This design was run with a modified .lib file in place of the original IHP SG13G2 PDK's. Gate delays, capacitances and power were changed (see the excerpt below), so these are not the results of the original IHP SG13G2. The PDK's .lef, .gds and wire RC files are unchanged.

`config.mk`:
```
export PLATFORM = ihp-sg13g2
export DESIGN_NAME = sort_output_drain
export DESIGN_NICKNAME = d
export VERILOG_FILES = /design/src/rtl/sort_pkg.sv /design/src/rtl/shift_reg.sv /design/src/rtl/sort_vec_fifo.sv /design/src/rtl/sort_output_drain.sv
export SDC_FILE = /design/constraint.sdc
export NUM_CORES = 1
export LEC_CHECK = 0
export BUFFER_PORTS_ARGS = -buffer_cell sg13g2_buf_2
export CAP_MARGIN = 30
export CORE_MARGIN = 30
export CORE_UTILIZATION = 61
export CTS_BUF_LIST = sg13g2_buf_16
export CTS_CLUSTER_DIAMETER = 50
export DETAILED_ROUTE_END_ITERATION = 8
export HOLD_SLACK_MARGIN = 0.12
export LIB_FILES = /design/modified/sg13g2_stdcell_typ_1p20V_25C.lib
export PLACE_DENSITY = 0.9
export SYNTH_ARGS = -nofsm -noshare
export SYNTH_HDL_FRONTEND = slang
export SYNTH_SLANG_ARGS = --single-unit
```
`constraint.sdc`:
```
create_clock -name Clk -period 3.62 [get_ports Clk]
set_input_delay 0.362 -clock Clk [delete_from_list [all_inputs] [get_ports Clk]]
set_output_delay 0.362 -clock Clk [all_outputs]
set_load 0.02 [all_outputs]
```
`src/rtl/sort_pkg.sv`:
```
// Shared types and width helpers for the sorter output drain.
// Element and lane-vector typedefs are sized for the default configuration;
// parameterized modules size their own buses from N/M.
package sort_pkg;

    localparam int SORT_N = 4;
    localparam int SORT_M = 4;
    localparam int SORT_D = 2;

    typedef logic [SORT_N-1:0] elem_t;
    typedef elem_t [SORT_M-1:0] lane_vec_t;

    // Width of a counter that must hold 0..d inclusive.
    function automatic int cnt_width(input int d);
        return $clog2(d + 1);
    endfunction

    // Width of an index over 0..m-1 (never narrower than one bit).
    function automatic int idx_width(input int m);
        return (m > 1) ? $clog2(m) : 1;
    endfunction

endpackage

```
`src/rtl/shift_reg.sv`:
```
// ShiftReg: fixed-depth delay line.
// Ports:
//   Clk  - rising-edge clock
//   Clr  - synchronous clear of all stages
//   D    - input word
//   Q    - input delayed by DEPTH cycles
module ShiftReg #(
    parameter int WIDTH = 8,
    parameter int DEPTH = 1
) (
    input  logic             Clk,
    input  logic             Clr,
    input  logic [WIDTH-1:0] D,
    output logic [WIDTH-1:0] Q
);

    logic [WIDTH-1:0] stage [DEPTH];

    always_ff @(posedge Clk) begin
        if (Clr) begin
            for (int i = 0; i < DEPTH; i++) stage[i] <= '0;
        end else begin
            stage[0] <= D;
            for (int i = 1; i < DEPTH; i++) stage[i] <= stage[i-1];
        end
    end

    assign Q = stage[DEPTH-1];

endmodule

```
`src/rtl/sort_vec_fifo.sv`:
```
// sort_vec_fifo: D-entry FIFO of whole vectors, first-word fall-through.
// A push while full is accepted only if a pop happens in the same cycle
// (the pop frees the slot first); otherwise the push is ignored and the
// caller is expected to flag the loss.
// Ports:
//   clk, reset  - clock, synchronous active-high reset (pointers/count)
//   push        - write request
//   wr_data     - vector to write
//   pop         - remove head (ignored when empty)
//   rd_data     - head vector, valid while !empty
//   full, empty - occupancy flags
module sort_vec_fifo
    import sort_pkg::*;
#(
    parameter int W = 16,
    parameter int D = 2
) (
    input  logic         clk,
    input  logic         reset,
    input  logic         push,
    input  logic [W-1:0] wr_data,
    input  logic         pop,
    output logic [W-1:0] rd_data,
    output logic         full,
    output logic         empty
);

    localparam int CW = cnt_width(D);
    localparam int PW = idx_width(D);

    logic [W-1:0]  mem [D];
    logic [PW-1:0] wr_ptr, rd_ptr;
    logic [CW-1:0] count;
    logic          do_pop, do_push;

    function automatic logic [PW-1:0] ptr_next(input logic [PW-1:0] p);
        return (p == PW'(D - 1)) ? '0 : p + 1'b1;
    endfunction

    assign full    = (count == CW'(D));
    assign empty   = (count == '0);
    assign do_pop  = pop & ~empty;
    assign do_push = push & (~full | do_pop);
    assign rd_data = mem[rd_ptr];

    always_ff @(posedge clk) begin
        if (do_push) mem[wr_ptr] <= wr_data;
    end

    always_ff @(posedge clk) begin
        if (reset) begin
            wr_ptr <= '0;
            rd_ptr <= '0;
            count  <= '0;
        end else begin
            if (do_push) wr_ptr <= ptr_next(wr_ptr);
            if (do_pop)  rd_ptr <= ptr_next(rd_ptr);
            case ({do_push, do_pop})
                2'b10:   count <= count + 1'b1;
                2'b01:   count <= count - 1'b1;
                default: count <= count;
            endcase
        end
    end

endmodule

```
`src/rtl/sort_output_drain.sv`:
```
// sort_output_drain: deskews the sorter's lane-staggered results into whole
// vectors, buffers them, and serializes each vector onto a one-element
// valid/ready stream. Vectors arriving while the buffer is full (and not
// draining a vector that same cycle) are dropped and Overflow latches.
// Ports:
//   Clk, Reset - clock, synchronous active-high reset
//   InValid    - lane-0 strobe of a sorted vector
//   InData     - sorted lanes; lane j valid j cycles after InValid
//   OutValid   - element valid
//   OutReady   - downstream accepts element
//   OutData    - current element (0 when idle)
//   OutLast    - current element ends its vector
//   Overflow   - sticky vector-drop flag
module sort_output_drain
    import sort_pkg::*;
#(
    parameter int N       = SORT_N,
    parameter int M       = SORT_M,
    parameter int D       = SORT_D,
    parameter int DESCEND = 0
) (
    input  logic         Clk,
    input  logic         Reset,
    input  logic         InValid,
    input  logic [N-1:0] InData [M],
    output logic         OutValid,
    input  logic         OutReady,
    output logic [N-1:0] OutData,
    output logic         OutLast,
    output logic         Overflow
);

    localparam int IW = idx_width(M);

    logic [M-2:0]   vld_pipe;
    logic           strobe;
    logic [N-1:0]   aligned [M];
    logic [M*N-1:0] wr_vec, head_vec;
    logic           full, empty;
    logic           beat, pop, at_last;
    logic [IW-1:0]  idx, lane_sel;
    logic           overflow_q;

    // Valid is delayed to line up with the last (undelayed) lane.
    always_ff @(posedge Clk) begin
        if (Reset) begin
            vld_pipe <= '0;
        end else begin
            vld_pipe[0] <= InValid;
            for (int i = 1; i < M - 1; i++) vld_pipe[i] <= vld_pipe[i-1];
        end
    end

    assign strobe = vld_pipe[M-2];

    for (genvar j = 0; j < M - 1; j++) begin : g_deskew
        ShiftReg #(.WIDTH(N), .DEPTH(M - 1 - j)) u_dly (
            .Clk (Clk),
            .Clr (1'b0),
            .D   (InData[j]),
            .Q   (aligned[j])
        );
    end
    assign aligned[M-1] = InData[M-1];

    always_comb begin
        wr_vec = '0;
        for (int j = 0; j < M; j++) wr_vec[j*N +: N] = aligned[j];
    end

    sort_vec_fifo #(.W(M * N), .D(D)) u_fifo (
        .clk     (Clk),
        .reset   (Reset),
        .push    (strobe),
        .wr_data (wr_vec),
        .pop     (pop),
        .rd_data (head_vec),
        .full    (full),
        .empty   (empty)
    );

    assign OutValid = ~empty;
    assign at_last  = (idx == IW'(M - 1));
    assign beat     = OutValid & OutReady;
    assign pop      = beat & at_last;
    assign OutLast  = OutValid & at_last;
    assign lane_sel = (DESCEND != 0) ? IW'(M - 1) - idx : idx;
    assign Overflow = overflow_q;

    always_comb begin
        OutData = '0;
        if (OutValid) begin
            for (int j = 0; j < M; j++) begin
                if (lane_sel == IW'(j)) OutData = head_vec[j*N +: N];
            end
        end
    end

    always_ff @(posedge Clk) begin
        if (Reset) begin
            idx        <= '0;
            overflow_q <= 1'b0;
        end else begin
            if (beat) idx <= at_last ? '0 : idx + 1'b1;
            // Drop only when no slot frees up this cycle.
            if (strobe & full & ~pop) overflow_q <= 1'b1;
        end
    end

endmodule

```
`ihp-sg13g2_excerpts/config.mk`:
```
# Excerpt of ihp-sg13g2/config.mk
# A value set with ?= is a default, which the design's own settings replace.
export DONT_USE_CELLS += \
sg13g2_lgcp_1 \
sg13g2_sighold \
sg13g2_slgcp_1 \
sg13g2_dfrbp_2
export IO_PLACER_V ?= Metal2
export IO_PLACER_H ?= Metal3
export CORE_MARGIN ?= 17.5
export PLACE_DENSITY ?= 0.65
export MIN_ROUTING_LAYER    ?= Metal2
export MAX_ROUTING_LAYER    ?= Metal5
```
`ihp-sg13g2_excerpts/tech.lef`:
```
# Excerpt of ihp-sg13g2/lef/sg13g2_tech.lef
LAYER Metal2
  TYPE ROUTING ;
  DIRECTION VERTICAL ;
  PITCH 0.48 ;
  WIDTH 0.20 ;
END Metal2
LAYER Metal3
  TYPE ROUTING ;
  DIRECTION HORIZONTAL ;
  PITCH 0.42 ;
  WIDTH 0.20 ;
END Metal3
LAYER Metal4
  TYPE ROUTING ;
  DIRECTION VERTICAL ;
  PITCH 0.48 ;
  WIDTH 0.20 ;
END Metal4
LAYER Metal5
  TYPE ROUTING ;
  DIRECTION HORIZONTAL ;
  PITCH 0.42 ;
  WIDTH 0.20 ;
END Metal5
# Excerpt of ihp-sg13g2/lef/sg13g2_stdcell.lef
SITE CoreSite
  CLASS CORE ;
  SIZE 0.48 BY 3.78 ;
END CoreSite
```
`ihp-sg13g2_excerpts/setRC.tcl`:
```
# Excerpt of ihp-sg13g2/setRC.tcl
# kohm/um and pF/um, for estimates until the routed wires are extracted.
set_layer_rc -layer Metal2 -resistance 2.53519E-03 -capacitance 1.69121E-04
set_layer_rc -layer Metal3 -resistance 1.54329E-03 -capacitance 1.82832E-04
set_layer_rc -layer Metal4 -resistance 6.31424E-04 -capacitance 1.66454E-04
set_layer_rc -layer Metal5 -resistance 6.84051E-04 -capacitance 8.57431E-05
set_wire_rc -signal -resistance 2.07259E-03 -capacitance 1.73072E-04
set_wire_rc -clock -resistance 2.48603E-03 -capacitance 1.44812E-04
```
`ihp-sg13g2_excerpts/modified/cells.lib`:
```
/* modified .lib: these are not the original PDK's values */
/* Excerpt of the modified library that the flow read. Cells: for some kinds of gate, the type with
   the most instances after synthesis of the first run. It also covers part of the worst setup path
   after layout of the first run. Delay tables are given for some arcs of that path, cut to the rows
   and columns near its slews and loads. Where several tables fit an arc's edges, the slowest sets
   its delay; tables that set no delay on this path are left out. The other tables are samples, cut
   to their first index points. Other cells, attributes and tables are omitted. */
/* /design/modified/sg13g2_stdcell_typ_1p20V_25C.lib (modified) */
library (sg13g2_stdcell_typ_1p20V_25C) {
  delay_model : table_lookup;
  capacitive_load_unit (1,pf);
  leakage_power_unit : "1pW";
  time_unit : "1ns";
  voltage_unit : "1V";
  nom_voltage : 1.2;
  power_lut_template (POWER_7x7ds1) {
    variable_1 : input_transition_time;
    variable_2 : total_output_net_capacitance;
  }
  lu_table_template (TIMING_DELAY_7x7ds1) {
    variable_1 : input_net_transition;
    variable_2 : total_output_net_capacitance;
  }
  power_lut_template (passive_POWER_7x1ds1) {
    variable_1 : input_transition_time;
  }
  cell (sg13g2_a22oi_1) {
    area : 10.8486;
    cell_leakage_power : 105.537;
    pin (Y) {
      direction : "output";
      function : "!((A1*A2)+(B1*B2))";
      timing () {
        related_pin : "A2";
        timing_sense : negative_unate;
        timing_type : combinational;
        when : "(A1 * B1)";
        cell_fall (TIMING_DELAY_7x7ds1) {
          index_1 ("0.0186, 0.0966");
          index_2 ("0.001, 0.0234, 0.039");
          values ( \
            "0.0527367, 0.156254, 0.226236", \
            "0.0856425, 0.196946, 0.267366" \
          );
        }
      }
    }
    pin (A1) {
      direction : "input";
      capacitance : 0.00235874;
    }
    pin (A2) {
      direction : "input";
      capacitance : 0.00235272;
    }
    pin (B1) {
      direction : "input";
      capacitance : 0.00230878;
    }
    pin (B2) {
      direction : "input";
      capacitance : 0.0022917;
    }
  }
  cell (sg13g2_and3_1) {
    area : 12.7008;
    cell_leakage_power : 70.3978;
    pin (X) {
      direction : "output";
      function : "(A*B*C)";
      timing () {
        related_pin : "A";
        timing_sense : positive_unate;
        timing_type : combinational;
        cell_rise (TIMING_DELAY_7x7ds1) {
          index_1 ("0.0186, 0.0966");
          index_2 ("0.001, 0.0234, 0.039");
          values ( \
            "0.0791124, 0.145647, 0.184334", \
            "0.107096, 0.17408, 0.213021" \
          );
        }
      }
    }
    pin (A) {
      direction : "input";
      capacitance : 0.00245965;
    }
    pin (B) {
      direction : "input";
      capacitance : 0.00243898;
    }
    pin (C) {
      direction : "input";
      capacitance : 0.00244681;
    }
  }
  cell (sg13g2_buf_1) {
    area : 7.2576;
    cell_leakage_power : 102.595;
    pin (X) {
      direction : "output";
      function : "A";
      timing () {
        related_pin : "A";
        timing_sense : positive_unate;
        timing_type : combinational;
        cell_rise (TIMING_DELAY_7x7ds1) {
          index_1 ("0.0186, 0.0966, 0.174, 0.3294, 0.6408");
          index_2 ("0.001, 0.0234, 0.039, 0.0648");
          values ( \
            "0.057653, 0.133765, 0.184314, 0.26775", \
            "0.0962502, 0.173104, 0.223735, 0.30704", \
            "0.120394, 0.198104, 0.248638, 0.332084", \
            "0.154173, 0.235137, 0.285576, 0.368645", \
            "0.199585, 0.288849, 0.338856, 0.421819" \
          );
        }
      }
    }
    pin (A) {
      direction : "input";
      capacitance : 0.00205968;
    }
  }
  cell (sg13g2_buf_2) {
    area : 9.072;
    pin (X) {
      direction : "output";
      function : "A";
      timing () {
        related_pin : "A";
        timing_sense : positive_unate;
        timing_type : combinational;
        cell_fall (TIMING_DELAY_7x7ds1) {
          index_1 ("0.0186, 0.0966");
          index_2 ("0.001, 0.0468");
          values ( \
            "0.0708153, 0.142179", \
            "0.112901, 0.185773" \
          );
        }
      }
    }
    pin (A) {
      direction : "input";
      capacitance : 0.00238353;
    }
  }
  cell (sg13g2_dfrbpq_1) {
    area : 48.9888;
    cell_leakage_power : 280.784;
    pin (Q) {
      direction : "output";
      function : "IQ";
      timing () {
        related_pin : "CLK";
        timing_sense : non_unate;
        timing_type : rising_edge;
        cell_rise (TIMING_DELAY_7x7ds1) {
          index_1 ("0.0186, 0.0966");
          index_2 ("0.0234, 0.039");
          values ( \
            "0.301316, 0.360226", \
            "0.353195, 0.412262" \
          );
        }
      }
    }
    pin (CLK) {
      direction : "input";
      capacitance : 0.00202187;
      internal_power () {
        rise_power (passive_POWER_7x1ds1) {
          index_1 ("0.0186, 0.0966, 0.174");
          values ( \
            "0.0146922, 0.0141785, 0.0142136" \
          );
        }
      }
    }
    pin (D) {
      direction : "input";
      capacitance : 0.00103632;
    }
    pin (RESET_B) {
      direction : "input";
      capacitance : 0.00371326;
    }
    ff (IQ,IQN) {
      clear : "RESET_B'";
      clocked_on : "CLK";
      next_state : "D";
    }
  }
  cell (sg13g2_inv_1) {
    area : 5.4432;
    cell_leakage_power : 31.5016;
    pin (Y) {
      direction : "output";
      function : "!(A)";
      timing () {
        related_pin : "A";
        timing_sense : negative_unate;
        timing_type : combinational;
        cell_rise (TIMING_DELAY_7x7ds1) {
          index_1 ("0.0186, 0.0966");
          index_2 ("0.001, 0.0234, 0.039");
          values ( \
            "0.0246776, 0.101876, 0.153764", \
            "0.0478001, 0.152855, 0.20681" \
          );
        }
      }
    }
    pin (A) {
      direction : "input";
      capacitance : 0.00223661;
    }
  }
  cell (sg13g2_mux2_1) {
    area : 18.144;
    cell_leakage_power : 157.657;
    pin (X) {
      direction : "output";
      function : "(!S*A0)+(S*A1)";
      internal_power () {
        related_pin : "S";
        rise_power (POWER_7x7ds1) {
          index_1 ("0.0186, 0.0966");
          index_2 ("0.001, 0.0234");
          values ( \
            "0.0108014, 0.0112543", \
            "0.0106927, 0.0111226" \
          );
        }
      }
    }
    pin (A0) {
      direction : "input";
      capacitance : 0.00247469;
    }
    pin (A1) {
      direction : "input";
      capacitance : 0.0025673;
    }
    pin (S) {
      direction : "input";
      capacitance : 0.00449478;
    }
  }
  cell (sg13g2_mux4_1) {
    area : 38.1024;
    pin (X) {
      direction : "output";
      function : "(A0*(!S0*!S1))+(A1*(S0*!S1))+(A2*(!S0*S1))+(A3*(S0*S1))";
      timing () {
        related_pin : "S0";
        timing_sense : negative_unate;
        timing_type : combinational;
        when : "(A2 * !A3 * S1)";
        cell_fall (TIMING_DELAY_7x7ds1) {
          index_1 ("0.174, 0.3294");
          index_2 ("0.001, 0.0234");
          values ( \
            "0.246701, 0.32338", \
            "0.282006, 0.358503" \
          );
        }
      }
    }
    pin (A0) {
      direction : "input";
      capacitance : 0.00247634;
    }
    pin (A1) {
      direction : "input";
      capacitance : 0.00245617;
    }
    pin (A2) {
      direction : "input";
      capacitance : 0.00247513;
    }
    pin (A3) {
      direction : "input";
      capacitance : 0.0025301;
    }
    pin (S0) {
      direction : "input";
      capacitance : 0.00734141;
    }
    pin (S1) {
      direction : "input";
      capacitance : 0.00446606;
    }
  }
  cell (sg13g2_nand2b_1) {
    area : 9.072;
    cell_leakage_power : 88.7464;
    pin (Y) {
      direction : "output";
      function : "!(!A_N*B)";
      timing () {
        related_pin : "A_N";
        timing_sense : positive_unate;
        timing_type : combinational;
        cell_rise (TIMING_DELAY_7x7ds1) {
          index_1 ("0.0186, 0.0966, 0.174");
          index_2 ("0.001, 0.0234");
          values ( \
            "0.0687587, 0.155183", \
            "0.112782, 0.19996", \
            "0.140547, 0.228522" \
          );
        }
      }
    }
    pin (A_N) {
      direction : "input";
      capacitance : 0.00206281;
    }
    pin (B) {
      direction : "input";
      capacitance : 0.00278334;
    }
  }
  cell (sg13g2_nor2_1) {
    area : 7.2576;
    cell_leakage_power : 69.6557;
    pin (Y) {
      direction : "output";
      function : "!(A+B)";
      timing () {
        related_pin : "A";
        timing_sense : negative_unate;
        timing_type : combinational;
        cell_rise (TIMING_DELAY_7x7ds1) {
          index_1 ("0.0186, 0.0966, 0.174");
          index_2 ("0.001, 0.0234, 0.039");
          values ( \
            "0.0415284, 0.171188, 0.260069", \
            "0.0649545, 0.202, 0.29118", \
            "0.0776833, 0.228884, 0.319202" \
          );
        }
      }
      internal_power () {
        related_pin : "B";
        rise_power (POWER_7x7ds1) {
          index_1 ("0.0186, 0.0966, 0.174");
          index_2 ("0.001, 0.0234");
          values ( \
            "0.00298437, 0.00354257", \
            "0.00287292, 0.00320416", \
            "0.00307879, 0.00317461" \
          );
        }
      }
    }
    pin (A) {
      direction : "input";
      capacitance : 0.00212848;
    }
    pin (B) {
      direction : "input";
      capacitance : 0.00204334;
    }
  }
  cell (sg13g2_o21ai_1) {
    area : 9.072;
    cell_leakage_power : 96.2464;
    pin (Y) {
      direction : "output";
      function : "!((A1+A2)*B1)";
      timing () {
        related_pin : "A1";
        timing_sense : negative_unate;
        timing_type : combinational;
        cell_rise (TIMING_DELAY_7x7ds1) {
          index_1 ("0.0186, 0.0966");
          index_2 ("0.001, 0.0234, 0.039");
          values ( \
            "0.0661731, 0.221391, 0.327674", \
            "0.0943948, 0.253472, 0.360035" \
          );
        }
      }
    }
    pin (A1) {
      direction : "input";
      capacitance : 0.00279839;
    }
    pin (A2) {
      direction : "input";
      capacitance : 0.0027727;
    }
    pin (B1) {
      direction : "input";
      capacitance : 0.00266399;
    }
  }
  cell (sg13g2_or2_1) {
    area : 9.072;
    cell_leakage_power : 99.9586;
    pin (X) {
      direction : "output";
      function : "(A+B)";
      timing () {
        related_pin : "A";
        timing_sense : positive_unate;
        timing_type : combinational;
        cell_rise (TIMING_DELAY_7x7ds1) {
          index_1 ("0.0186, 0.0966");
          index_2 ("0.001, 0.0234, 0.039");
          values ( \
            "0.055803, 0.121118, 0.164116", \
            "0.0925951, 0.158428, 0.201479" \
          );
        }
      }
    }
    pin (A) {
      direction : "input";
      capacitance : 0.00158;
    }
    pin (B) {
      direction : "input";
      capacitance : 0.00147016;
    }
  }
  cell (sg13g2_tiehi) {
    area : 7.2576;
    cell_leakage_power : 24.9684;
    pin (L_HI) {
      direction : "output";
      function : "1";
    }
  }
  cell (sg13g2_xnor2_1) {
    area : 14.5152;
    cell_leakage_power : 144.128;
    pin (Y) {
      direction : "output";
      function : "!(A^B)";
      timing () {
        related_pin : "A";
        timing_sense : non_unate;
        timing_type : combinational;
        cell_rise (TIMING_DELAY_7x7ds1) {
          index_1 ("0.0186, 0.0966");
          index_2 ("0.001, 0.0234");
          values ( \
            "0.0478686, 0.164045", \
            "0.0721053, 0.192353" \
          );
        }
      }
    }
    pin (A) {
      direction : "input";
      capacitance : 0.00550935;
    }
    pin (B) {
      direction : "input";
      capacitance : 0.00498654;
    }
  }
}
```
(results with the modified .lib)
Word level (Yosys, flattened, before mapping)
Memories as Yosys holds them, arrays and structs flattened. A register that Yosys moved wholly into a read port is not among the register bits. Cells that the tools add are included.

Register bits: 10. Bits in writable memories: 56. Bits of input ports: 20. Output and inout bits: 7. Logic and storage cells: 48. Memories kept: 4.

$add $sub $neg: 5. Eq/ne operators: 6. Mux-type cells: 13. Bitwise logic cells: 11. Reduce and logical (&&, ||, !) cells: 3.

Memories: u_fifo.mem (depth 2, bits a word 16, read ports 1, clocked after Yosys merged registers in 1, write ports 1, RTL line sort_vec_fifo.sv:31) `logic [W-1:0] mem [D];`; g_deskew[0].u_dly.stage (depth 3, bits a word 4, read ports 3, clocked after Yosys merged registers in 0, write ports 3, RTL line shift_reg.sv:17) `logic [WIDTH-1:0] stage [DEPTH];`; g_deskew[1].u_dly.stage (depth 2, bits a word 4, read ports 2, clocked after Yosys merged registers in 0, write ports 2, RTL line shift_reg.sv:17); g_deskew[2].u_dly.stage (depth 1, bits a word 4, read ports 1, clocked after Yosys merged registers in 0, write ports 1, RTL line shift_reg.sv:17).

Operators by type and width (number): 4-bit two-way mux (5); 2-bit equality test (second input constant) (4); 1-bit bitwise AND (7); 1-bit two-way mux (6); 2-bit by 1-bit adder with 2-bit output (second input constant) (2); 2-bit by 1-bit equality test with 1-bit output (second input constant) (2); 2-bit logical NOT (2); 2-bit case mux with 2 select lines (1); 1-bit NOT (3); 1-bit adder (second input constant) (2); 2-bit two-way mux (1); 2-bit nonzero test (1); 2-bit by 1-bit subtractor with 2-bit output (second input constant) (1); 1-bit bitwise OR (1).

Depth between registers and ports, before layout
Gate-level depths: netlist of the first run.

Depth in word-level cells: 9. Depth in mapped cells: 7. Mapped depth without buffers: 5.

By module
From an unflattened synthesis of the first run, not the netlist that was laid out.

Cells, all modules: 213. Area total of the unflattened synthesis: 5417.8 um^2.

By module, submodules not included: sort_vec_fifo (times used 1, cells each 119, area an instance 3133.5 um^2, sequential area each 1812.6 um^2); ShiftReg (g_deskew[0].u_dly) (times used 1, cells each 30, area an instance 814.7 um^2, sequential area each 587.9 um^2); sort_output_drain (times used 1, cells each 34, area an instance 729.4 um^2, sequential area each 293.9 um^2); ShiftReg (g_deskew[1].u_dly) (times used 1, cells each 21, area an instance 500.8 um^2, sequential area each 391.9 um^2); ShiftReg (g_deskew[2].u_dly) (times used 1, cells each 9, area an instance 239.5 um^2, sequential area each 196.0 um^2).

Least setup slack after synthesis of the first run
Ideal clock, no wire load.

Kind: reg2out. From: reg idx[0]. To: out OutData[0]. Arrival time: 926 ps. Data required time: 3258 ps. Slack: 2332 ps. Cell stages (with the launch flop): 6. Path buffers: 2. Cells stage by stage: dfrbpq_1 > buf_8 > buf_1 > mux2_1 > a22oi_1 > a22oi_1.

Longest elaborated chain between the ends: 6. Elaborated cells on any way between the ends: 9. Classes of those cells: eq/ne: 3; mux: 5; reduce/logical: 1.

Ends and longest elaborated chain: start: declaration (RTL line sort_output_drain.sv:41) `logic [IW-1:0] idx, lane_sel;`; start signal: assignment (RTL line sort_output_drain.sv:104) `if (beat) idx <= at_last ? '0 : idx + 1'b1;`; 2-bit logical NOT (RTL line sort_output_drain.sv:94) `if (lane_sel == IW'(j)) OutData = head_vec[j*N +: N];`; 4-bit two-way mux (3 in series) (RTL line sort_output_drain.sv:94); 4-bit two-way mux (*) (RTL line sort_output_drain.sv:94); 4-bit two-way mux (*) (RTL line sort_output_drain.sv:92) `if (OutValid) begin`; end: declaration (RTL line sort_output_drain.sv:28) `output logic [N-1:0] OutData,`.

Mark *: on every way between the ends. The rest lies on a longest branch, timed or not.

Worst setup path after layout of the first run
From: reg idx[0]. To: out OutData[1].

Same word-level chain as after synthesis.

Cells and area after synthesis of the first run, for the excerpt's cell types
Cells by type: dfrbpq_1 (number 67, area of all instances 3282.2 um^2); mux2_1 (number 35, area of all instances 635.0 um^2); nor2_1 (number 11, area of all instances 79.8 um^2); a22oi_1 (number 7, area of all instances 75.9 um^2); inv_1 (number 7, area of all instances 38.1 um^2); o21ai_1 (number 6, area of all instances 54.4 um^2); mux4_1 (number 4, area of all instances 152.4 um^2); and3_1 (number 4, area of all instances 50.8 um^2); buf_1 (number 4, area of all instances 29.0 um^2); nand2b_1 (number 3, area of all instances 27.2 um^2); xnor2_1 (number 2, area of all instances 29.0 um^2); or2_1 (number 2, area of all instances 18.1 um^2); tiehi (number 1, area of all instances 7.3 um^2); other types (13) (number 30, area of all instances 410.1 um^2); total (number 183, area of all instances 4889.5 um^2).

Worst setup path after layout of the first run, arc by arc
Loads are pin plus wire capacitance. Wire resistance can move a delay away from a plain table lookup.

Kind: reg2out. Clock arrival at the launching flip-flop: 0.2386 ns.

Arcs: dfrbpq_1 (pins CLK -> Q, edge in and out rise -> rise, input wire delay 0.0000 ns, input slew 0.0268 ns, output load 0.0256 pF, cell delay 0.3150 ns, output arrival 0.5535 ns); buf_1 (pins A -> X, edge in and out rise -> rise, input wire delay 0.0002 ns, input slew 0.1492 ns, output load 0.0358 pF, cell delay 0.2298 ns, output arrival 0.7835 ns); buf_1 (pins A -> X, edge in and out rise -> rise, input wire delay 0.0004 ns, input slew 0.1758 ns, output load 0.0505 pF, cell delay 0.2859 ns, output arrival 1.0698 ns); mux4_1 (pins S0 -> X, edge in and out rise -> fall, input wire delay 0.0009 ns, input slew 0.2444 ns, output load 0.0084 pF, cell delay 0.2879 ns, output arrival 1.3586 ns); inv_1 (pins A -> Y, edge in and out fall -> rise, input wire delay 0.0002 ns, input slew 0.0535 ns, output load 0.0123 pF, cell delay 0.0802 ns, output arrival 1.4389 ns); a22oi_1 (pins A2 -> Y, edge in and out rise -> fall, input wire delay 0.0002 ns, input slew 0.0745 ns, output load 0.0078 pF, cell delay 0.1096 ns, output arrival 1.5487 ns); buf_2 (pins A -> X, edge in and out fall -> fall, input wire delay 0.0002 ns, input slew 0.0919 ns, output load 0.0235 pF, cell delay 0.1458 ns, output arrival 1.6947 ns).

Arrival time: 1.6951 ns. Data required time: 3.2580 ns. Slack: 1.5629 ns.

(results with the modified .lib)
==> reports/qor.txt, run 1 <==
row count -> 23
initial antenna violation count -> 0
die area -> 22360 um^2
worst-margin pin slew -> 0.2669 ns
worst-path fanout max -> 7
Via density -> 5.368
dpl cell area -> 5494 um^2
grt ovf -> 0
internal power -> 2299 uW
Final Skew -> 0.006986 ns
sw frac -> 0.1073
H-tree Lvls -> 4
first-pass GRT wire length -> 11910 um
element type at the critical path end -> output pin
clock root buffer -> buf_16
reg-to-reg slack, setup -> 1.75 ns
run status -> finished with violations
combinational share of power -> 0.033
# DRC -> 0
crit path time final -> 2.057 ns
Critical R2R Capture -> u_fifo.mem[0][4]
GPL Wtd Cong -> 0.4813
Final Hold Viols -> 0
HP Start -> InData[11]
clock power share -> 0.399
io pins -> 27
Post-CTS Setup Inserts -> 0
Seq cells post-synth -> 67
Synth Flop Type -> dfrbpq_1
unique cell type count in the Yosys netlist -> 26
Num Clock Sinks -> 67
RSZ-0062 raised after global routing -> false
max-fanout violation count -> 1
Die Y -> 149.5 um
Post-Syn Area -> 4890 um^2
antenna-violating nets left -> 0
Setup TNS -> 0 ns
share of post-route cells with drive strength above 1 -> 0.1466
post-CTS sizing -> 0
Worst Hold End -> g_deskew[1].u_dly.stage[0][3]
Well Taps -> 0
CTS tree -> built
VDD IR max -> 2285 uV
clock slew at reported path FFs -> 0.03 ns
hold buffer count at CTS -> 0
Final Max Slew Viols -> 0
WP data required -> 3.26 ns
HPWL Detailed -> 5315 um
initial drt markers -> 57
Seq/Total Area, Yosys -> 0.6713
Crit path arrival time -> 1.70 ns
Syn Inst Count -> 183
r2r startpoint -> idx[0]
nets -> 316
violated checks -> fanout limit
ant diodes -> 0
clk buf depth -> 2
commonest cells after routing, fill and taps aside -> dfrbpq_1, tiehi, mux2_1, buf_2, inv_1
Critical Path Max Stage Delay -> 0.31 ns
core area -> 7762 um^2
largest net degree at the start of global routing -> 17
cell area after layout -> 6336 um^2
routed wire length -> 7923 um
Leakage Power -> 0.08620 uW
crit-path cells -> buf_1 > buf_1 > mux4_1 > inv_1 > a22oi_1 > buf_2
Horiz. Die Dim -> 149.5 um
Tcrit/Tclk final -> 0.5683
Starting Density -> 0.6300
critical path class -> reg2out
GRT Util Overall -> 0.05105
# setup viols final -> 0
worst reg2reg path depth -> 6
hold-critical path depth -> 1
Worst Setup Start Kind -> flip-flop
Slew HR -> 0.8936
Slowest cell on crit path -> dfrbpq_1
Net Sw Power -> 276.4 uW
vias in the first global route -> 1682
Mapped Avg Cell Area -> 26.72 um^2
Worst Hold Class -> in2reg
synthesis warning total -> 2
I/O Buffers -> 26
routed len/inst -> 25.81 um
Num CTS Buffers -> 17
Flop pwr share -> 0.567
maxcap violations -> 0
PwrDens -> 406.5 nW/um^2
Syn-to-layout area delta -> 29.57%
routed via count -> 1648
Pre-Repair DR Iteration Count -> 4
Critical Path Source -> idx[0]
fillers -> 246
Clock Latency Late Sink -> 0.24 ns
Max Clk Rate -> 0.4861 GHz
CP most frequent cell -> buf_1
Yosys cell counts, types with 2 or more instances:
master | number | share of area
a21oi_1 | 3 | 0.0056
a22oi_1 | 7 | 0.016
and2_1 | 4 | 0.0074
and3_1 | 4 | 0.010
buf_1 | 4 | 0.0059
buf_16 | 2 | 0.019
buf_8 | 3 | 0.014
dfrbpq_1 | 67 | 0.67
inv_1 | 7 | 0.0078
mux2_1 | 35 | 0.13
mux4_1 | 4 | 0.031
nand2_1 | 2 | 0.0030
nand2b_1 | 3 | 0.0056
nand3_1 | 2 | 0.0037
nor2_1 | 11 | 0.016
nor2_2 | 2 | 0.0045
nor2b_1 | 6 | 0.011
o21ai_1 | 6 | 0.011
or2_1 | 2 | 0.0037
xnor2_1 | 2 | 0.0059
xor2_1 | 2 | 0.0059
power by group through the flow:
| stage | clock, uW | combinational, uW | sequential (uW) |
|---|---|---|---|
| floorplan | 0 | 66.6 | 1460 |
| global placement | 0 | 78.2 | 1470 |
| detailed placement | 0 | 81.0 | 1470 |
| CTS | 1040 | 83.8 | 1460 |
| global route | 1070 | 92.6 | 1470 |
| finish | 1030 | 85.5 | 1460 |
cell type report:
class                   instances  area (um^2)  area share
repair buffers                 37        315.7     0.04983
flip-flops and latches         67         3282      0.5180
clock inverters                13        70.76     0.01117
tie cells                      67        486.3     0.07675
multi-input cells              99         1372      0.2165
clock buffers                  17        771.1      0.1217
inverters                       7        38.10    0.006014
stage by stage:
stage               hold WS, ns  total power (uW)  worst slack, ns    util  instances
floorplan                0.2502              1525            2.332       -        249
global placement         0.2504              1544            1.823  0.7078        277
detailed placement       0.2511              1551            1.744  0.7078        277
CTS                      0.2161              2584            1.529  0.8163        307
global route             0.1955              2625            1.461  0.8163        307
finish                   0.2298              2575            1.563  0.8163        307
how the worst max path moves through the flow:
stage                                   to  cells past startpoint  slack (ns)
after floorplan                 OutData[0]                      5        2.33
after global placement    u_fifo.mem[0][4]                      7        1.82
after detailed placement  u_fifo.mem[0][4]                      7        1.74
after CTS                       OutData[1]                      6        1.53
after global routing            OutData[1]                      6        1.46
final                           OutData[1]                      6        1.56
per-layer routing:
layer / GRT usage / up-vias / routed length, um
Metal5: 0 / - / 23
Metal4: 0.002887 / 4 / 351
Metal3: 0.07314 / 58 / 3076
Metal2: 0.1357 / 718 / 4472
Metal1: - / 868 / -
cells by family (layout without fill, tap and decap cells):
logic type | count (synthesis) | in the layout | synth area share
DFF | 67 | 67 | 0.6713
AOI/OAI and AO/OA | 18 | 18 | 0.03780
muxes | 39 | 39 | 0.1610
and+or+nand+nor | 38 | 38 | 0.06976
buffers and inverters | 16 | 74 | 0.04676
xor gates and xnor gates | 4 | 4 | 0.01187
other | 1 | 67 | 0.001484
worst max-delay path: cells and delay by family (launching register included):
kind / cells / cell delay (ns)
flip-flops: 1 / 0.31
buffers and inverters: 4 / 0.75
multiplexers: 1 / 0.29
AO/OA/AOI/OAI: 1 / 0.11
state kept, by name, summed over array words and instances (netlist names), named ones only:
name                  cells
Overflow                  1
u_fifo.rd_ptr             1
u_fifo.count              2
idx                       2
u_fifo.mem               32
u_fifo.wr_ptr             1
vld_pipe                  3
g_deskew.u_dly.stage     24
Power figures use the tool's default switching activity.
==> run 2: changes to the inputs <==
--- a/config.mk
+++ b/config.mk
@@ -5,16 +5,17 @@
 export SDC_FILE = /design/constraint.sdc
 export NUM_CORES = 1
 export LEC_CHECK = 0
+export ABC_AREA = 1
 export BUFFER_PORTS_ARGS = -buffer_cell sg13g2_buf_2
 export CAP_MARGIN = 30
 export CORE_MARGIN = 30
-export CORE_UTILIZATION = 61
+export CORE_UTILIZATION = 52
 export CTS_BUF_LIST = sg13g2_buf_16
 export CTS_CLUSTER_DIAMETER = 50
 export DETAILED_ROUTE_END_ITERATION = 8
 export HOLD_SLACK_MARGIN = 0.12
 export LIB_FILES = /design/modified/sg13g2_stdcell_typ_1p20V_25C.lib
-export PLACE_DENSITY = 0.9
+export PLACE_DENSITY = 0.81
 export SYNTH_ARGS = -nofsm -noshare
 export SYNTH_HDL_FRONTEND = slang
 export SYNTH_SLANG_ARGS = --single-unit
==> constraint.sdc (replaced) <==
create_clock -name Clk -period 1.7 [get_ports Clk]
set_input_delay 0.17 -clock Clk [delete_from_list [all_inputs] [get_ports Clk]]
set_output_delay 0.17 -clock Clk [all_outputs]
set_load 0.02 [all_outputs]
(results with the modified .lib)
==> reports/qor.txt, run 2 <==
# DRC -> 0 (unchanged)
Final Max Slew Viols -> 0 (unchanged)
element type at the critical path end -> output pin (unchanged)
Worst Hold Class -> in2reg (unchanged)
combined area of the multi-input logic cells -> 1618 um^2 (was 1372 um^2)
CTS tree -> built (unchanged)
Metal3 WL -> 3426 um (was 3076 um)
WP buf/inv -> 3 (was 4)
initial antenna violation count -> 0 (unchanged)
Max Clk Rate -> 0.6478 GHz
VDD IR max -> 8785 uV (was 2285 uV)
Slew HR -> 0.9033 (was 0.8936)
Synth area leaders -> dfrbpq_1, nor2_1, nor4_1 (was dfrbpq_1, mux2_1, mux4_1)
clock slew at reported path FFs -> 0.03 ns (about the same)
routed via count -> 2247 (was 1648)
Die Y -> 159.2 um (was 149.5 um)
hold slack final -> 0.1597 ns (was 0.2298 ns)
Final Hold Viols -> 0 (unchanged)
Final Skew -> 0.01401 ns (was 0.006986 ns)
Seq/Total Area, Yosys -> 0.6410 (was 0.6713)
Flop pwr share -> 0.561 (was 0.567)
Horiz. Die Dim -> 159.2 um (was 149.5 um)
max-fanout violation count -> 1 (unchanged)
crit path time final -> 1.544 ns
RSZ-0062 raised after global routing -> false (unchanged)
critical path class -> reg2out (unchanged)
Largest register FFs -> 32 (unchanged)
grt ovf -> 0 (unchanged)
die area -> 25350 um^2 (was 22360 um^2)
post-synth top area cell -> dfrbpq_1 (unchanged)
io pins -> 27 (unchanged)
Via density -> 5.275 (was 5.368)
worst-path fanout max -> 8 (was 7)
WL Metal4 -> 445 um (was 351 um)
Tcrit/Tclk final -> 0.9080
Clock Latency Late Sink -> 0.25 ns (was 0.24 ns)
I/O Buffers -> 26 (unchanged)
share of post-route cells with drive strength above 1 -> 0.1150 (was 0.1466)
Num Clock Sinks -> 67 (unchanged)
Leakage Power -> 0.1241 uW (was 0.08620 uW)
core area -> 9718 um^2 (was 7762 um^2)
maxcap violations -> 0 (unchanged)
antenna-violating nets left -> 0 (unchanged)
violated checks -> fanout limit (unchanged)
fillers -> 449 (was 246)
Critical Path Source -> idx[1] (was idx[0])
HPWL Detailed -> 6474 um (was 5315 um)
Critical R2R Capture -> u_fifo.mem[0][3] (was u_fifo.mem[0][4])
post-synth top area share -> 0.6410 (was 0.6713)
GRT Util Overall -> 0.05180 (was 0.05105)
Critical Path Max Stage Delay -> 0.32 ns (was 0.31 ns)
Crit path arrival time -> 1.37 ns (was 1.70 ns)
Reg area -> 3282 um^2 (unchanged)
routed len/inst -> 21.49 um (was 25.81 um)
largest net degree at the start of global routing -> 17 (unchanged)
register name with the most flops -> u_fifo.mem (unchanged)
first-pass GRT wire length -> 14590 um (was 11910 um)
sw frac -> 0.1137 (was 0.1073)
end point of the critical path -> OutData[2] (was OutData[1])
most common cell after layout, fill and taps aside -> nor2_1
Largest regs -> u_fifo.mem: 32 flops, g_deskew.u_dly.stage: 24 flops, vld_pipe: 3 flops (unchanged)
internal power -> 4951 uW (was 2299 uW)
row count -> 26 (was 23)
routed wire length -> 9153 um (was 7923 um)
ant diodes -> 0 (unchanged)
Syn Inst Count -> 281 (was 183)
Synth Flop Type -> dfrbpq_1 (unchanged)
# setup viols final -> 0 (unchanged)
Slowest cell on crit path -> dfrbpq_1 (unchanged)
Post-CTS Setup Inserts -> 0 (unchanged)
Worst Setup Start Kind -> flip-flop (unchanged)
commonest cells after routing, fill and taps aside -> nor2_1, dfrbpq_1, tiehi, nor4_1, inv_1 (was dfrbpq_1, tiehi, mux2_1, buf_2, inv_1)
WP data required -> 1.53 ns (was 3.26 ns)
Starting Density -> 0.5269 (was 0.6300)
Metal2 wire length -> 5280 um (was 4472 um)
synthesis warning total -> 2 (unchanged)
stages on the worst setup path -> 7 (was 6)
most frequent cell after synthesis -> nor2_1 (was dfrbpq_1)
reg-to-reg slack, setup -> 0.23 ns (was 1.75 ns)
run status -> finished with violations (unchanged)
Seq cells post-synth -> 67 (unchanged)
combinational share of power -> 0.044 (was 0.033)
HP Start -> OutReady (was InData[11])
vias in the first global route -> 2287 (was 1682)
PwrDens -> 804.9 nW/um^2 (was 406.5 nW/um^2)
unique cell type count in the Yosys netlist -> 18 (was 26)
Power, Total -> 5586 uW (was 2575 uW)
Num CTS Buffers -> 17 (unchanged)
GPL Wtd Cong -> 0.4864 (was 0.4813)
Post-Syn Area -> 5120 um^2 (was 4890 um^2)
worst-margin pin slew -> 0.2424 ns (was 0.2669 ns)
r2r startpoint -> u_fifo.count[1] (was idx[0])
clock power share -> 0.395 (was 0.399)
crit-path cells -> nand2_2 > buf_1 > inv_1 > a21oi_1 > nor2b_1 > nor3_1 > buf_2 (was buf_1 > buf_1 > mux4_1 > inv_1 > a22oi_1 > buf_2)
Pre-Repair DR Iteration Count -> 4 (unchanged)
Mapped Avg Cell Area -> 18.22 um^2 (was 26.72 um^2)
Syn-to-layout area delta -> 35.54% (was 29.57%)
Setup TNS -> 0 ns (unchanged)
nets -> 435 (was 316)
Net Sw Power -> 634.9 uW (was 276.4 uW)
H-tree Lvls -> 4 (unchanged)
clock root buffer -> buf_16 (unchanged)
clk buf depth -> 2 (unchanged)
worst reg2reg path depth -> 7 (was 6)
CP top delay family -> buffers and inverters (unchanged)
Well Taps -> 0 (unchanged)
commonest cells in the netlist -> nor2_1, dfrbpq_1, nor4_1 (was dfrbpq_1, mux2_1, nor2_1)
initial drt markers -> 158 (was 57)
[run 2: cell types whose count changed after synthesis, sizes merged, moves of 7 or more]
cell | previous run | this run
mux2 | 35 | 0
nor2b | 6 | 26
a21oi | 3 | 11
nor3 | 1 | 14
a22oi | 7 | 0
nor2 | 13 | 83
nor4 | 0 | 36
inv | 7 | 17
[run 2: layer usage]
layer	global-route usage	part of all wire	up-vias
Metal1	-	-	1209
Metal2	0.1440	0.58	952
Metal3	0.07167	0.37	86
Metal4	0	0.049	0
Metal5	0	0	-
[run 2: logic make-up after synthesis]
logic type | share of synthesized area
and+or+nand+nor | 0.2884
DFF | 0.6410
buffers and inverters | 0.04146
AOI/OAI and AO/OA | 0.02481
xor gates and xnor gates | 0.002835
other | 0.001417
[run 2: final cells by class]
class                           count  share of cell area
Sequential cell                    67              0.4729
Multi-Input combinational cell    184              0.2332
Clock buffer                       17              0.1111
Timing Repair Buffer               61             0.08915
Tie cell                           67             0.07007
Inverter                           17             0.01333
Clock inverter                     13             0.01020
[run 2: worst min-delay path by stage]
stage	end	cells after the start
floorplan	g_deskew[0].u_dly.stage[0][0]	0
global placement	g_deskew[1].u_dly.stage[0][7]	0
detailed placement	g_deskew[0].u_dly.stage[0][6]	0
CTS	idx[0]	3
global route	u_fifo.mem[0][14]	3
finish	idx[0]	3
[run 2: what timing repair did]
item / CTS / global route
resized for setup: 0 / 0
endpoints found under the setup margin: 0 / 0
hold buffers: 14 / 0
hold endpoints to repair: 18 / 0
[run 2: through the flow]
step	util	worst slack, ns	cells	instance area (um^2)
detailed placement	0.6040	0.3187	382	5870
global route	0.7142	0.003635	426	6940
finish	0.7142	0.1564	426	6940
CTS	0.7142	0.1324	426	6940
global placement	0.6040	0.3552	382	5870
floorplan	-	0.5202	347	5599
[run 2: worst min-delay path: stages]
cell and delay, ns:
buf_2 0.08, a21oi_1 0.08, nor3_1 0.04
[run 2: power groups by stage]
| stage | registers (uW) | clock network [uW] | logic [uW] |
|---|---|---|---|
| CTS | 3140 | 2230 | 243 |
| finish | 3140 | 2200 | 246 |
| global route | 3150 | 2290 | 273 |
| floorplan | 3120 | 0 | 170 |
| detailed placement | 3150 | 0 | 214 |
| global placement | 3150 | 0 | 206 |
==> run 3: changes to the inputs <==
--- a/config.mk
+++ b/config.mk
@@ -8,7 +8,7 @@
 export ABC_AREA = 1
 export BUFFER_PORTS_ARGS = -buffer_cell sg13g2_buf_2
 export CAP_MARGIN = 30
-export CORE_MARGIN = 30
+export CORE_MARGIN = 20
 export CORE_UTILIZATION = 52
 export CTS_BUF_LIST = sg13g2_buf_16
 export CTS_CLUSTER_DIAMETER = 50
(results with the modified .lib)
==> reports/qor.txt, run 3 (synthesized netlist as in run 2, its figures left out) <==
Starting Density -> 0.5480 (was 0.5269)
CTS tree -> built (unchanged)
Final Hold Viols -> 0 (unchanged)
Largest register FFs -> 32 (unchanged)
Final Max Slew Viols -> 0 (unchanged)
Num Clock Sinks -> 67 (unchanged)
Final Skew -> 0.006351 ns (was 0.01401 ns)
ant diodes -> 0 (unchanged)
HPWL Detailed -> 6383 um (was 6474 um)
initial drt markers -> 102 (was 158)
Slew HR -> 0.9062 (was 0.9033)
Syn-to-layout area delta -> 35.40% (was 35.54%)
# DRC -> 0 (unchanged)
VDD IR max -> 8703 uV (was 8785 uV)
Die Y -> 139.2 um (was 159.2 um)
# placed instances -> 381 (was 382)
Largest regs -> u_fifo.mem: 32 flops, g_deskew.u_dly.stage: 24 flops, vld_pipe: 3 flops (unchanged)
row count -> 25 (was 26)
antenna-violating nets left -> 0 (unchanged)
I/O Buffers -> 26 (unchanged)
vias in the first global route -> 2295 (was 2287)
Num CTS Buffers -> 17 (unchanged)
die area -> 19390 um^2 (was 25350 um^2)
io pins -> 27 (unchanged)
critical path class -> reg2out (unchanged)
Via density -> 5.202 (was 5.275)
WL Metal4 -> 328 um (was 445 um)
fillers -> 414 (was 449)
Crit path arrival time -> 1.42 ns (was 1.37 ns)
GPL Wtd Cong -> 0.4921 (was 0.4864)
RSZ-0062 raised after global routing -> false (unchanged)
clock slew at reported path FFs -> 0.03 ns (about the same)
grt ovf -> 0 (unchanged)
largest net degree at the start of global routing -> 17 (unchanged)
GRT Util Overall -> 0.06537 (was 0.05180)
share of post-route cells with drive strength above 1 -> 0.1153 (was 0.1150)
Worst Hold Class -> in2reg (unchanged)
Metal3 WL -> 3465 um (was 3426 um)
routed via count -> 2211 (was 2247)
clk buf depth -> 2 (unchanged)
Worst Setup Start Kind -> flip-flop (unchanged)
WP data required -> 1.53 ns (about the same)
run status -> finished with violations (unchanged)
Setup WS pre-CTS -> 0.2503 ns (was 0.3187 ns)
Horiz. Die Dim -> 139.2 um (was 159.2 um)
# setup viols final -> 0 (unchanged)
routed len/inst -> 20.56 um (was 21.49 um)
final std cells w/o fill -> 425 (was 426)
worst-margin pin slew -> 0.2353 ns (was 0.2424 ns)
first-pass GRT wire length -> 14010 um (was 14590 um)
most common cell after layout, fill and taps aside -> nor2_1 (unchanged)
crit path time final -> 1.589 ns (was 1.544 ns)
Post-CTS Setup Inserts -> 0 (unchanged)
routed wire length -> 8737 um (was 9153 um)
PwrDens -> 803.0 nW/um^2 (was 804.9 nW/um^2)
Leakage Power -> 0.1155 uW (was 0.1241 uW)
Pre-Repair DR Iteration Count -> 4 (unchanged)
initial antenna violation count -> 0 (unchanged)
violated checks -> fanout limit (unchanged)
Clock Latency Late Sink -> 0.24 ns (was 0.25 ns)
Metal2 wire length -> 4943 um (was 5280 um)
Max Clk Rate -> 0.6293 GHz (was 0.6478 GHz)
Power, Total -> 5567 uW (was 5586 uW)
element type at the critical path end -> output pin (unchanged)
Well Taps -> 0 (unchanged)
Setup TNS -> 0 ns (unchanged)
commonest cells after routing, fill and taps aside -> nor2_1, tiehi, dfrbpq_1, nor4_1, inv_1 (was nor2_1, dfrbpq_1, tiehi, nor4_1, inv_1)
final worst slack -> 0.1110 ns (was 0.1564 ns)
clock root buffer -> buf_16 (unchanged)
nets -> 434 (was 435)
max-fanout violation count -> 1 (unchanged)
H-tree Lvls -> 4 (unchanged)
worst-path fanout max -> 8 (unchanged)
register name with the most flops -> u_fifo.mem (unchanged)
core area -> 9344 um^2 (was 9718 um^2)
DR top layer -> Metal4 (unchanged)
hold slack final -> 0.1650 ns (was 0.1597 ns)
Tcrit/Tclk final -> 0.9347 (was 0.9080)
maxcap violations -> 0 (unchanged)
-- run 3: timing repair --
item,CTS,global route
endpoints found under the setup margin,0,3
hold buffers,14,0
endpoints found under the hold margin,18,0
gates resized for setup,0,1
-- run 3: routing by layer --
layer   GRT usage  vias up
Metal2     0.1787      945
Metal5          0        -
Metal3    0.09239       59
Metal4   0.001684        0
Metal1          -     1207
-- run 3: where the power goes --
group	switching, uW	internal (uW)	total, uW
Combinational	85.4	158	244
Sequential	54.0	3080	3130
Clock	477	1720	2190
Total	617	4950	5570
-- run 3: metrics by stage --
step | utilization | cell area, um^2
after CTS | 0.7417 | 6931
after global routing | 0.7419 | 6933
after detailed placement | 0.6272 | 5861
final | 0.7419 | 6933
after floorplan | - | 5599
after global placement | 0.6272 | 5861
-- run 3: layout make-up --
class                      count  area, um^2  area share
sequential                    67        3284      0.4737
multi-input combinational    184        1618      0.2334
clock buffer                  17       771.1      0.1112
timing repair buffer          60       609.6     0.08794
tie                           67       486.3     0.07014
inverter                      17       92.53     0.01335
clock inverter                13       70.76     0.01021
-- run 3: worst paths after layout --
check / startpoint / end / slack [ns] / cells past startpoint
max: idx[0] / OutData[2] / 0.11 / 7
min reg2reg: g_deskew[0].u_dly.stage[0][7] / g_deskew[0].u_dly.stage[0][11] / 0.26 / 0
max reg2reg: u_fifo.count[1] / u_fifo.mem[0][13] / 0.23 / 7
min: InData[2] / u_fifo.mem[1][14] / 0.17 / 3
-- run 3: worst max-delay path, stage by stage (launching register included) --
cell and delay (ns):
dfrbpq_1 0.30, nand2_2 0.11, buf_1 0.18, inv_1 0.14, a21oi_1 0.10, nor2b_1 0.08
nor3_1 0.12, buf_2 0.16
